--- src/rtl/mean_pool_scheduler.sv ---
// Round-robin scheduler sharing one mean_pooling engine between NREQ requesters.
// Latency: grant edge to out_valid is size+2 edges with a compliant engine.
// Backpressure: holds the result in OUT until out_ready; no new grant until accepted.
// Optional MEAN_POOL_WATCHDOG_EN adds a sticky err output and an ACCUM timeout.
module mean_pool_scheduler #(
    parameter int IL   = 4,
    parameter int FL   = 16,
    parameter int size = 4,
    parameter int NREQ = 4,
    parameter int W    = IL + FL,
    parameter int IDW  = $clog2(NREQ)
) (
    input  logic                     clk,
    input  logic                     rst,
    input  logic [NREQ-1:0]          req,
    input  logic [NREQ*size*W-1:0]   req_data,
    output logic [NREQ-1:0]          gnt,
    output logic                     pool_en,
    output logic                     pool_input_ready,
    output logic [size*W-1:0]        pool_im,
    input  logic [W-1:0]             pool_om,
    input  logic                     pool_done,
    output logic                     out_valid,
    input  logic                     out_ready,
    output logic [W-1:0]             out_data,
    output logic [IDW-1:0]           out_id,
    output logic                     busy
`ifdef MEAN_POOL_WATCHDOG_EN
    ,
    output logic                     err
`endif
);

    localparam int CW = IDW + 1;

    typedef enum logic [2:0] {
        IDLE,
        LOAD,
        ACCUM,
        CAPTURE,
        OUT
    } state_t;

    state_t              state;
    state_t              state_nxt;
    logic [IDW-1:0]      rr_ptr;
    logic [IDW-1:0]      nxt_ptr;
    logic                win_vld;
    logic [IDW-1:0]      win_id;
    logic [size*W-1:0]   win_vec;
    logic                wd_abort;

    // First requester at or after rr_ptr, wrapping modulo NREQ.
    always_comb begin
        logic [CW-1:0] cand;
        cand    = '0;
        win_vld = 1'b0;
        win_id  = '0;
        for (int i = 0; i < NREQ; i++) begin
            cand = {1'b0, rr_ptr} + CW'(i);
            if (cand >= CW'(NREQ)) begin
                cand = cand - CW'(NREQ);
            end
            if (!win_vld && req[cand[IDW-1:0]]) begin
                win_vld = 1'b1;
                win_id  = cand[IDW-1:0];
            end
        end
    end

    always_comb begin
        win_vec = '0;
        for (int r = 0; r < NREQ; r++) begin
            if (win_id == IDW'(r)) begin
                win_vec = req_data[r*size*W +: size*W];
            end
        end
    end

    assign nxt_ptr = (out_id == IDW'(NREQ - 1)) ? '0 : out_id + 1'b1;

`ifdef MEAN_POOL_WATCHDOG_EN
    localparam int WDW = $clog2(size + 2) + 1;
    logic [WDW-1:0] wd_cnt;
`endif

    always_comb begin
        state_nxt        = state;
        pool_en          = 1'b0;
        pool_input_ready = 1'b0;
        wd_abort         = 1'b0;
        case (state)
            IDLE: begin
                if (win_vld) begin
                    state_nxt = LOAD;
                end
            end
            LOAD: begin
                pool_en          = 1'b1;
                pool_input_ready = 1'b1;
                state_nxt        = ACCUM;
            end
            ACCUM: begin
                pool_en = 1'b1;
                if (pool_done) begin
                    state_nxt = CAPTURE;
                end
`ifdef MEAN_POOL_WATCHDOG_EN
                else if (wd_cnt == WDW'(size + 1)) begin
                    wd_abort  = 1'b1;
                    state_nxt = OUT;
                end
`endif
            end
            CAPTURE: begin
                state_nxt = OUT;
            end
            OUT: begin
                if (out_ready) begin
                    state_nxt = IDLE;
                end
            end
            default: begin
                state_nxt = IDLE;
            end
        endcase
    end

    assign busy      = (state != IDLE);
    assign out_valid = (state == OUT);
    assign gnt       = (state == LOAD) ? (NREQ'(1) << out_id) : '0;

    always_ff @(posedge clk or posedge rst) begin
        if (rst) begin
            state    <= IDLE;
            rr_ptr   <= '0;
            pool_im  <= '0;
            out_id   <= '0;
            out_data <= '0;
        end else begin
            state <= state_nxt;
            // pool_im only moves on a grant, so it is stable for the whole job.
            if (state == IDLE && win_vld) begin
                pool_im <= win_vec;
                out_id  <= win_id;
            end
            if (state == CAPTURE) begin
                out_data <= pool_om;
            end
            if (wd_abort) begin
                out_data <= '0;
            end
            if (state == OUT && out_ready) begin
                rr_ptr <= nxt_ptr;
            end
        end
    end

`ifdef MEAN_POOL_WATCHDOG_EN
    always_ff @(posedge clk or posedge rst) begin
        if (rst) begin
            wd_cnt <= '0;
            err    <= 1'b0;
        end else begin
            if (state != ACCUM) begin
                wd_cnt <= '0;
            end else if (!pool_done) begin
                wd_cnt <= wd_cnt + 1'b1;
            end
            if (wd_abort) begin
                err <= 1'b1;
            end
        end
    end
`endif

endmodule

--- config.mk ---
export PLATFORM = ihp-sg13g2
export DESIGN_NAME = mean_pool_scheduler
export DESIGN_NICKNAME = d
export VERILOG_FILES = /design/src/rtl/mean_pool_scheduler.sv
export SDC_FILE = /design/constraint.sdc
export NUM_CORES = 1
export LEC_CHECK = 0
export BUFFER_PORTS_ARGS = -buffer_cell sg13g2_buf_4
export CORE_MARGIN = 35
export CORE_UTILIZATION = 45
export DETAILED_ROUTE_END_ITERATION = 12
export PLACE_DENSITY = 0.8
export SYNTH_ARGS = -nofsm -noshare
export SYNTH_HDL_FRONTEND = slang
export SYNTH_SLANG_ARGS = --single-unit
--- constraint.sdc ---
create_clock -name clk -period 3.8 [get_ports clk]
set_input_delay 0.57 -clock clk [delete_from_list [all_inputs] [get_ports clk]]
set_output_delay 0.57 -clock clk [all_outputs]
set_load 0.005 [all_outputs]
==> flow_metrics.py, run 1 <==
metrics = {
    "run_status": {
        "status": "complete, but fails checks",
        "violations": "fanout limit",
    },
    "synthesis": {
        "synth_area_per_cell_um2": 17.0,
        "ys_top_cells_by_count": "107 x dfrbpq_1, 104 x nand3b_1, 101 x mux2_1",
        "synth_warnings": 1,
        "ys_types": 26,
        "syn_area_mm2": 0.0130,
        "synth_seq_cells": 107,
        "synth_flop_cell": "dfrbpq_1",
        "ys_seq_area_share_pct": 40.4,
        "synth_nets": 1110,
        "yosys-top-cells-area": "dfrbpq_1 40%, mux2_1 14%, nand3b_1 10%",
        "syn_inst": 762,
        "synth_top_area_share_pct": 40.4,
        "synth.most_common_cell": "dfrbpq_1",
        "yosysTopAreaCell": "dfrbpq_1",
    },
    "setup_path": {
        "end_kind": "flop",
        "path_common_cell": "buf_1",
        "cp_slowest_cell": "a221oi_1",
        "cpPeakStageDelay_ns": 0.51,
        "crit_fanout": 8,
        "crit_chain": "buf_4 > nor2b_2 > a221oi_1 > buf_2 > buf_1 > buf_1 > mux2_1 > a22oi_1",
        "crit_required_ns": 3.97,
        "arrival_ns": 2.26,
        "crit_type": "primary input to flop",
        "reg2reg_depth": 7,
        "crit_path_start_kind": "primary input",
    },
    "routing": {
        "route.metal4.wl_mm": 1.90,
        "routed_via_density": 6.22,
        "via_count": 7989,
        "drt-metal2-wl_mm": 25.5,
        "drt_iter0_drc": 487,
        "ant_nets": 0,
        "drtPass1Iterations": 4,
        "remaining_drc_errors": 0,
        "wirelength_mm": 52.4,
        "wl_metal3_mm": 25.0,
        "drt-wirelength-per-cell_um": 40.8,
    },
    "floorplan": {
        "row_count": 44,
        "die_w_um": 240,
        "die_h_um": 240,
        "ios": 458,
        "initial_core_util_pct": 46.1,
        "core-area_mm2": 0.0282,
        "die_area_mm2": 0.0575,
        "n_tap_cell": 0,
    },
    "power": {
        "intPower_mw": 4.50,
        "ir_worst_vdd_mv": 7.92,
        "power_density_mw_per_mm2": 316,
        "p_switching_mw": 1.92,
        "p_comb_share_pct": 45.0,
        "switching_share_pct": 29.9,
        "p_leak_nw": 690,
        "fin_total_pwr_mw": 6.43,
        "p_clk_share_pct": 15.2,
        "p_seq_share_pct": 39.8,
    },
    "clock_network": {
        "post-cts-setup-buffer-count": 0,
        "cts_sinks": 107,
        "clk_path_buf_depth": 2,
        "ctsRootBufferMaster": "buf_8",
        "cts_made_buffers": 17,
        "htreeDepth": 4,
        "clock_latency_ns": 0.30,
        "cts_tree": "done",
        "clkSlewWorstSetupHoldPaths_ns": 0.03,
        "cts_resized": 0,
        "ctsHoldBuffers": 0,
    },
    "finish": {
        "n_antenna_cell": 0,
        "final_nets": 1629,
        "syn_to_final_growth_pct": 56.5,
        "instances_no_fill": 1284,
        "drive_gt1_share_pct": 37.1,
    },
    "timing": {
        "final-setup-viol-count": 0,
        "worst_pin_slew_ns": 0.604,
        "slew_violations": 0,
        "period_share_pct": 55.2,
        "drv_fanout": 1,
        "finalCriticalPeriod_ns": 2.10,
        "rsz0062_at_grt": "no",
        "fin_skew_ns": 0.00490,
        "relSlewSlack_pct": 75.9,
        "tns_ns": 0,
        "finalHoldViolCount": 0,
        "max_freq_mhz": 477,
    },
    "global_route": {
        "grt.overflow.total": 0,
        "grtUsageTotal_pct": 11.6,
        "antenna_found_initial": 0,
        "grt_max_degree": 17,
        "grt_first_pass_wirelength_mm": 72.1,
        "grt_pass1_vias": 8333,
    },
    "placed_design": {
        "port_buffers": 457,
        "placed_cells": 1262,
        "gp_congestion": 0.638,
        "dp_hpwl_mm": 46.1,
    },
    "hold_path": {
        "hold_class": "flop to flop",
        "min_path_cells": 2,
    },
    "flow_run": {
        "max_cap_violations": 0,
    },
}
-- sequential cells by signal, indices dropped and copies added, names as in the netlist --
| signal | count |
|---|---|
| pool_im | 80 |
| rr_ptr | 2 |
| out_data | 20 |
| state | 3 |
| out_id | 2 |
-- power by group through the flow --
stage / Clock (mW) / Sequential, mW / Combinational (mW)
2_1_floorplan: 0 / 2.51 / 1.59
3_3_place_gp: 0 / 2.56 / 2.84
3_5_place_dp: 0 / 2.57 / 2.89
4_1_cts: 0.988 / 2.56 / 2.90
5_1_grt: 1.03 / 2.61 / 3.15
6_report: 0.975 / 2.56 / 2.89
-- through the flow --
stage	instance area (µm²)	setup slack, ns	util (%)	hold WS (ns)
after floorplan	13000	1.18	-	0.282
after global placement	19500	1.40	69.4	0.286
after detailed placement	19500	1.37	69.4	0.290
after CTS	20300	1.68	72.1	0.301
after global routing	20300	1.56	72.1	0.313
final	20300	1.70	72.1	0.297
-- cells by family after synthesis --
| family | count (synthesis) | share of synthesized area [%] |
|---|---|---|
| AOI/OAI and AO/OA | 233 | 21.0 |
| buffers and inverters | 179 | 11.8 |
| and+or+nand+nor | 140 | 12.5 |
| DFF | 107 | 40.4 |
| muxes | 101 | 14.1 |
| xor gates and xnor gates | 2 | 0.224 |
-- path summary, 6_finish.rpt --
check / from / end / slack, ns
hold / removal: pool_im[79]$_DFFE_PP0P_ / pool_im[79]$_DFFE_PP0P_ / 0.30
max in group asynchronous: rst / pool_im[13]$_DFFE_PP0P_ / 2.24
setup / recovery: req[2] / pool_im[73]$_DFFE_PP0P_ / 1.70
setup reg to reg: rr_ptr[1]$_DFFE_PP0P_ / pool_im[73]$_DFFE_PP0P_ / 1.79
min in group asynchronous: rst / out_data[13]$_DFFE_PP0P_ / 0.56
hold reg to reg: pool_im[79]$_DFFE_PP0P_ / pool_im[79]$_DFFE_PP0P_ / 0.30
-- area by class of cell --
cell class	count	area, µm²
clock buffers	17	749
clock inverters	5	27.2
fillers	1275	7860
inverters	87	474
multi-input cells	476	6220
flip-flops and latches	107	5240
repair buffers	592	7620
-- critical path, delay by kind of cell --
| kind | cells | cell delay, ns |
|---|---|---|
| buffers and inverters | 4 | 0.78 |
| multiplexers | 1 | 0.22 |
| AND/OR/NAND/NOR | 1 | 0.09 |
| AO/OA/AOI/OAI | 2 | 0.60 |
-- routing by layer --
metal / up-vias / share of wire (%) / GRT usage, %
Metal5: - / 0 / 0
Metal4: 0 / 3.6 / 0.266
Metal3: 223 / 48 / 19.8
Metal2: 3798 / 49 / 27.1
Metal1: 3968 / - / -
-- cell usage in the layout, fill, tap and decap left out --
| cell type | instances |
|---|---|
| dfrbpq_1 | 107 |
| buf_2 | 2 |
| nand4_1 | 1 |
| buf_4 | 457 |
| nand3b_1 | 104 |
| o21ai_1 | 61 |
| buf_16 | 16 |
| inv_1 | 92 |
| or2_1 | 4 |
| nor2b_2 | 1 |
| buf_1 | 133 |
| xor2_1 | 1 |
| nor2_1 | 7 |
| buf_8 | 1 |
| xnor2_1 | 1 |
| and3_1 | 1 |
| a22oi_1 | 80 |
| nand2b_1 | 7 |
| a21oi_1 | 5 |
| and2_1 | 1 |
| a221oi_1 | 84 |
| nand2_1 | 9 |
| mux2_1 | 101 |
| nor3_1 | 3 |
| a21o_1 | 3 |
| nor2b_1 | 2 |
Note: power is estimated with default switching activity, not from simulation.
==> run 2, diff against run 1 <==
- clock period: 3.8 -> 2.2 ns (I/O delays scaled with it)
==> flow_metrics.py, run 2 (same netlist as run 1, synthesis figures left out) <==
metrics = {
    "run_status": {
        "status": "complete, but fails checks",
        "violations": "fanout limit",
    },
    "routing": {
        "remaining_drc_errors": 0,
        "via_count": 8063,
        "routed_via_density": 6.15,
        "drt_iter0_drc": 591,
        "wirelength_mm": 53.8,
        "drt-wirelength-per-cell_um": 41.0,
        "ant_nets": 0,
        "drtPass1Iterations": 4,
    },
    "timing": {
        "rsz0062_at_grt": "no",
        "fin_ws_ns": 0.571,
        "finalCriticalPeriod_ns": 1.63,
        "fin_skew_ns": 0.00701,
        "max_freq_mhz": 614,
        "tns_ns": 0,
        "finalHoldViolCount": 0,
        "slew_violations": 0,
        "period_share_pct": 74.1,
        "drv_fanout": 1,
        "final-setup-viol-count": 0,
        "worst_pin_slew_ns": 0.267,
        "whs_ns": 0.186,
        "relSlewSlack_pct": 89.4,
    },
    "global_route": {
        "antenna_found_initial": 0,
        "grt.overflow.total": 0,
        "grtUsageTotal_pct": 12.0,
        "busiest_layer": "Metal2",
        "grt_first_pass_wirelength_mm": 74.2,
        "gr-usage-metal3_pct": 19.8,
        "grt.metal4_usage_pct": 0.215,
        "grt.metal2_usage_pct": 28.8,
        "grt_max_degree": 17,
        "grt_pass1_vias": 8434,
    },
    "power": {
        "p_seq_share_pct": 39.3,
        "switching_share_pct": 30.2,
        "power_density_mw_per_mm2": 547,
        "intPower_mw": 7.85,
        "p_leak_nw": 670,
        "p_comb_share_pct": 45.8,
        "p_clk_share_pct": 14.9,
        "fin_total_pwr_mw": 11.2,
        "p_switching_mw": 3.40,
        "ir_worst_vdd_mv": 6.91,
    },
    "setup_path": {
        "arrival_ns": 1.30,
        "end_kind": "primary output",
        "r2r-end": "pool_im[31]$_DFFE_PP0P_",
        "crit_required_ns": 1.87,
        "crit_end": "gnt[0]",
        "cp_slowest_cell": "nor3_1",
        "critPathLaunch": "state[0]$_DFFE_PP0P_",
        "reg2reg_slack_ns": 0.63,
        "reg2reg_depth": 7,
        "path_buf_inv": 2,
        "cpPeakStageDelay_ns": 0.25,
        "path_delay_family": "simple AND/OR/NAND/NOR gates",
        "crit_fanout": 5,
        "crit_chain": "inv_1 > nor3_1 > nor2b_1 > nor2b_1 > buf_4",
        "crit_cells": 5,
        "crit_type": "flop to primary output",
        "crit_path_start_kind": "flop",
        "worstReg2RegStart": "rr_ptr[1]$_DFFE_PP0P_",
        "path_common_cell": "nor2b_1",
    },
    "hold_path": {
        "hold_class": "primary input to flop",
    },
    "finish": {
        "final_cell_mix": "457 x buf_4, 152 x buf_1, 107 x dfrbpq_1",
        "top_register": "pool_im",
        "largest_reg_flops": 80,
        "syn_to_final_growth_pct": 58.2,
        "final_common_cell": "buf_4",
        "utilization_pct": 72.9,
        "drive_gt1_share_pct": 37.1,
        "final_nets": 1657,
        "n_antenna_cell": 0,
        "largestRegisters": "pool_im: 80 flops, out_data: 20 flops, state: 3 flops",
        "fill_cells": 1312,
    },
    "clock_network": {
        "ctsRootBufferMaster": "buf_8",
        "cts_sinks": 107,
        "clkSlewWorstSetupHoldPaths_ns": 0.03,
        "cts_tree": "done",
        "htreeDepth": 4,
        "clk_path_buf_depth": 2,
        "ctsHoldBuffers": 0,
        "cts_made_buffers": 17,
        "cts_resized": 0,
        "post-cts-setup-buffer-count": 0,
        "clock_latency_ns": 0.30,
    },
    "placed_design": {
        "gp_congestion": 0.629,
        "dp_slack_ns": 0.477,
        "dp_hpwl_mm": 46.8,
        "port_buffers": 457,
    },
    "floorplan": {
        "die_area_mm2": 0.0575,
        "die_w_um": 240,
        "die_h_um": 240,
        "ios": 458,
        "n_tap_cell": 0,
        "initial_core_util_pct": 46.1,
        "row_count": 44,
        "core-area_mm2": 0.0282,
    },
    "flow_run": {
        "max_cap_violations": 0,
    },
}
## run 2: changes by cell type in the layout (fill, tap and decap cells not counted), sizes merged
cell | before | now
buf | 609 | 637
## run 2: power groups by stage
stage	Clock (mW)	Sequential, mW	Combinational (mW)
2_1_floorplan	0	4.32	2.74
3_3_place_gp	0	4.40	5.02
3_5_place_dp	0	4.42	5.12
4_1_cts	1.70	4.42	5.15
5_1_grt	1.76	4.50	5.59
6_report	1.68	4.42	5.15
## run 2: metrics by stage
| stage | instances | cell area, µm² |
|---|---|---|
| floorplan | 762 | 13000 |
| global placement | 1289 | 19800 |
| detailed placement | 1290 | 19800 |
| CTS | 1312 | 20500 |
| global route | 1312 | 20500 |
| finish | 1312 | 20500 |
## run 2: per-layer routing
metal / routed length, µm / vias up
Metal5: 0 / -
Metal4: 1530 / 0
Metal3: 24900 / 191
Metal2: 27400 / 3842
Metal1: - / 4030
## run 2: worst min path at each step
stage	start	to	slack [ns]	depth (start not counted)
final	out_ready	state[2]$_DFFE_PP0P_	0.19	2
after global routing	out_ready	state[2]$_DFFE_PP0P_	0.18	2
after CTS	out_ready	state[2]$_DFFE_PP0P_	0.16	2
after detailed placement	pool_im[41]$_DFFE_PP0P_	pool_im[41]$_DFFE_PP0P_	0.29	2
after global placement	pool_im[3]$_DFFE_PP0P_	pool_im[3]$_DFFE_PP0P_	0.29	2
after floorplan	pool_im[0]$_DFFE_PP0P_	pool_im[0]$_DFFE_PP0P_	0.28	2
## run 2: area by class of cell
type / count / area, µm² / area share [%]
multi-input cells: 476 / 6220 / 30.3
flip-flops and latches: 107 / 5240 / 25.5
repair buffers: 620 / 7840 / 38.1
clock inverters: 5 / 27.2 / 0.132
inverters: 87 / 475 / 2.31
clock buffers: 17 / 749 / 3.65
==> run 3, diff against run 2 <==
- ABC_AREA: default -> 1
- CORE_UTILIZATION: 45 -> 43
- PLACE_DENSITY: 0.8 -> 0.78
- clock period: 2.2 -> 1.32 ns (I/O delays scaled with it)
==> flow_metrics.py, run 3 <==
metrics = {
    "run_status": {
        "violations": "fanout limit, setup timing",
        "status": "complete, but fails checks",
    },
    "floorplan": {
        "die_h_um": 250,
        "die_w_um": 250,
        "die_area_mm2": 0.0624,
        "row_count": 46,
        "n_tap_cell": 0,
        "initial_core_util_pct": 44.5,
        "core-area_mm2": 0.0312,
        "ios": 458,
    },
    "routing": {
        "remaining_drc_errors": 0,
        "routed_via_density": 5.71,
        "wirelength_mm": 59.1,
        "drt_iter0_drc": 615,
        "drt-wirelength-per-cell_um": 36.6,
        "via_count": 9225,
        "drtPass1Iterations": 4,
        "ant_nets": 0,
    },
    "setup_path": {
        "crit_path_start_kind": "flop",
        "crit_fanout": 8,
        "crit_type": "flop to flop",
        "arrival_ns": 1.84,
        "end_kind": "flop",
        "crit_required_ns": 1.50,
    },
    "timing": {
        "rsz0062_at_grt": "yes",
        "slew_violations": 0,
        "finalCriticalPeriod_ns": 1.66,
        "worst_pin_slew_ns": 0.310,
        "max_freq_mhz": 602,
        "finalHoldViolCount": 0,
        "relSlewSlack_pct": 87.6,
        "fin_ws_ns": -0.341,
        "fin_skew_ns": 0.00302,
        "period_share_pct": 126,
        "final-setup-viol-count": 81,
        "drv_fanout": 1,
    },
    "synthesis": {
        "synth_flop_cell": "dfrbpq_1",
        "yosysTopAreaCell": "dfrbpq_1",
        "syn_inst": 993,
        "synth_compound_area_share_pct": 3.69,
        "synth_seq_cells": 107,
        "synth_warnings": 1,
        "synth_top_area_share_pct": 37.7,
        "synthMuxAreaShare_pct": 2.61,
        "ys_types": 25,
        "syn_area_mm2": 0.0139,
        "synthXorXnorAreaFrac_pct": 0.313,
        "ys_seq_area_share_pct": 37.7,
        "synth_area_per_cell_um2": 14.0,
        "ys_top_cells_by_count": "270 x nand3_1, 157 x nor2b_1, 107 x dfrbpq_1",
        "yosys-top-cells-area": "dfrbpq_1 38%, nand3_1 18%, nor2b_1 10%",
        "synth_nets": 1341,
        "synthSimpleGateAreaFrac_pct": 47.0,
        "synth.most_common_cell": "nand3_1",
        "synth_comb_area_leader": "simple AND/OR/NAND/NOR gates",
    },
    "clock_network": {
        "cts_made_buffers": 17,
        "cts_tree": "done",
        "htreeDepth": 4,
        "cts_sinks": 107,
        "ctsRootBufferMaster": "buf_8",
        "clock_latency_ns": 0.30,
        "clk_path_buf_depth": 2,
        "clkSlewWorstSetupHoldPaths_ns": 0.03,
    },
    "finish": {
        "final_nets": 1960,
        "largest_reg_flops": 80,
        "final_cell_mix": "477 x buf_4, 270 x nand3_1, 125 x nor2b_1",
        "syn_to_final_growth_pct": 72.5,
        "final_common_cell": "buf_4",
        "drive_gt1_share_pct": 48.6,
        "n_antenna_cell": 0,
        "top_register": "pool_im",
        "design_area_mm2": 0.0240,
        "largestRegisters": "pool_im: 80 flops, out_data: 20 flops, state: 3 flops",
        "instances_no_fill": 1615,
    },
    "global_route": {
        "antenna_found_initial": 0,
        "grt.overflow.total": 0,
        "grtUsageTotal_pct": 11.8,
        "grt_max_degree": 17,
        "grt_pass1_vias": 9277,
        "grt_first_pass_wirelength_mm": 79.0,
    },
    "placed_design": {
        "dp_hpwl_mm": 50.0,
        "placed_area_mm2": 0.0219,
        "port_buffers": 457,
        "placed_cells": 1574,
        "gp_congestion": 0.640,
        "dp_slack_ns": -0.460,
    },
    "flow_run": {
        "max_cap_violations": 0,
    },
    "hold_path": {
        "hold_class": "primary input to flop",
    },
}
## run 3: critical path, stage by stage, from the launching register on
cell,delay (ns)
dfrbpq_2,0.20
buf_8,0.09
inv_8,0.03
buf_8,0.07
nand2_2,0.05
nand2_2,0.05
buf_1,0.10
nand4_1,0.15
nand2_1,0.07
nor2b_2,0.05
buf_8,0.09
nor2_2,0.12
buf_8,0.15
buf_16,0.09
buf_8,0.07
nand2_2,0.04
nand3_1,0.04
nor2b_1,0.04
nor2b_1,0.05
## run 3: timing repair
action / in CTS / in global routing
endpoints found under the setup margin: 86 / 85
setup buffers: 11 / 11
hold buffers: 0 / 0
resized for setup: 82 / 85
pin swaps: 29 / 25
## run 3: layout make-up
| cell class | count | area (µm²) |
|---|---|---|
| sequential | 107 | 5240 |
| clock buffer | 17 | 749 |
| timing repair buffer | 681 | 10100 |
| clock inverter | 5 | 27.2 |
| fill | 1319 | 7240 |
| multi-input combinational | 792 | 7750 |
| inverter | 13 | 92.5 |
## run 3: path summary, 6_finish.rpt
| kind | startpoint | to | slack (ns) | cells past startpoint |
|---|---|---|---|---|
| hold / removal | pool_om[3] | out_data[3]$_DFFE_PP0P_ | 0.08 | 2 |
| min in group asynchronous | rst | pool_im[43]$_DFFE_PP0P_ | 0.25 | 3 |
| max in group asynchronous | rst | pool_im[65]$_DFFE_PP0P_ | 0.74 | 4 |
| setup / recovery | rr_ptr[0]$_DFFE_PP0P_ | pool_im[39]$_DFFE_PP0P_ | -0.34 | 18 |
| hold reg to reg | state[2]$_DFFE_PP0P_ | state[0]$_DFFE_PP0P_ | 0.31 | 1 |
| setup reg to reg | rr_ptr[0]$_DFFE_PP0P_ | pool_im[39]$_DFFE_PP0P_ | -0.34 | 18 |
## run 3: cell families after synthesis
| group | count (synthesis) |
|---|---|
| compound gates | 50 |
| xor+xnor | 3 |
| buf+inv | 94 |
| flops | 107 |
| mux | 20 |
| simple gates | 719 |
## run 3: metrics by stage
step / utilization [%] / hold slack [ns] / TNS [ns]
floorplan: - / 0.267 / -2.56
global placement: 70.2 / 0.274 / -22.10
detailed placement: 70.3 / 0.286 / -25.85
CTS: 74.8 / 0.0535 / -19.92
global route: 76.8 / 0.0426 / -33.03
finish: 76.8 / 0.0844 / -23.25
## run 3: routing by layer
| metal | global-route usage, % | vias to the layer above | routed length [µm] |
|---|---|---|---|
| Metal1 | - | 4621 | - |
| Metal3 | 19.2 | 337 | 26100 |
| Metal4 | 0.138 | 2 | 2190 |
| Metal5 | 0 | - | 3 |
| Metal2 | 28.9 | 4265 | 30700 |
Power of run 3 is not shown: default switching activity piles up to over one toggle a cycle in this logic, so the estimate is an artifact.
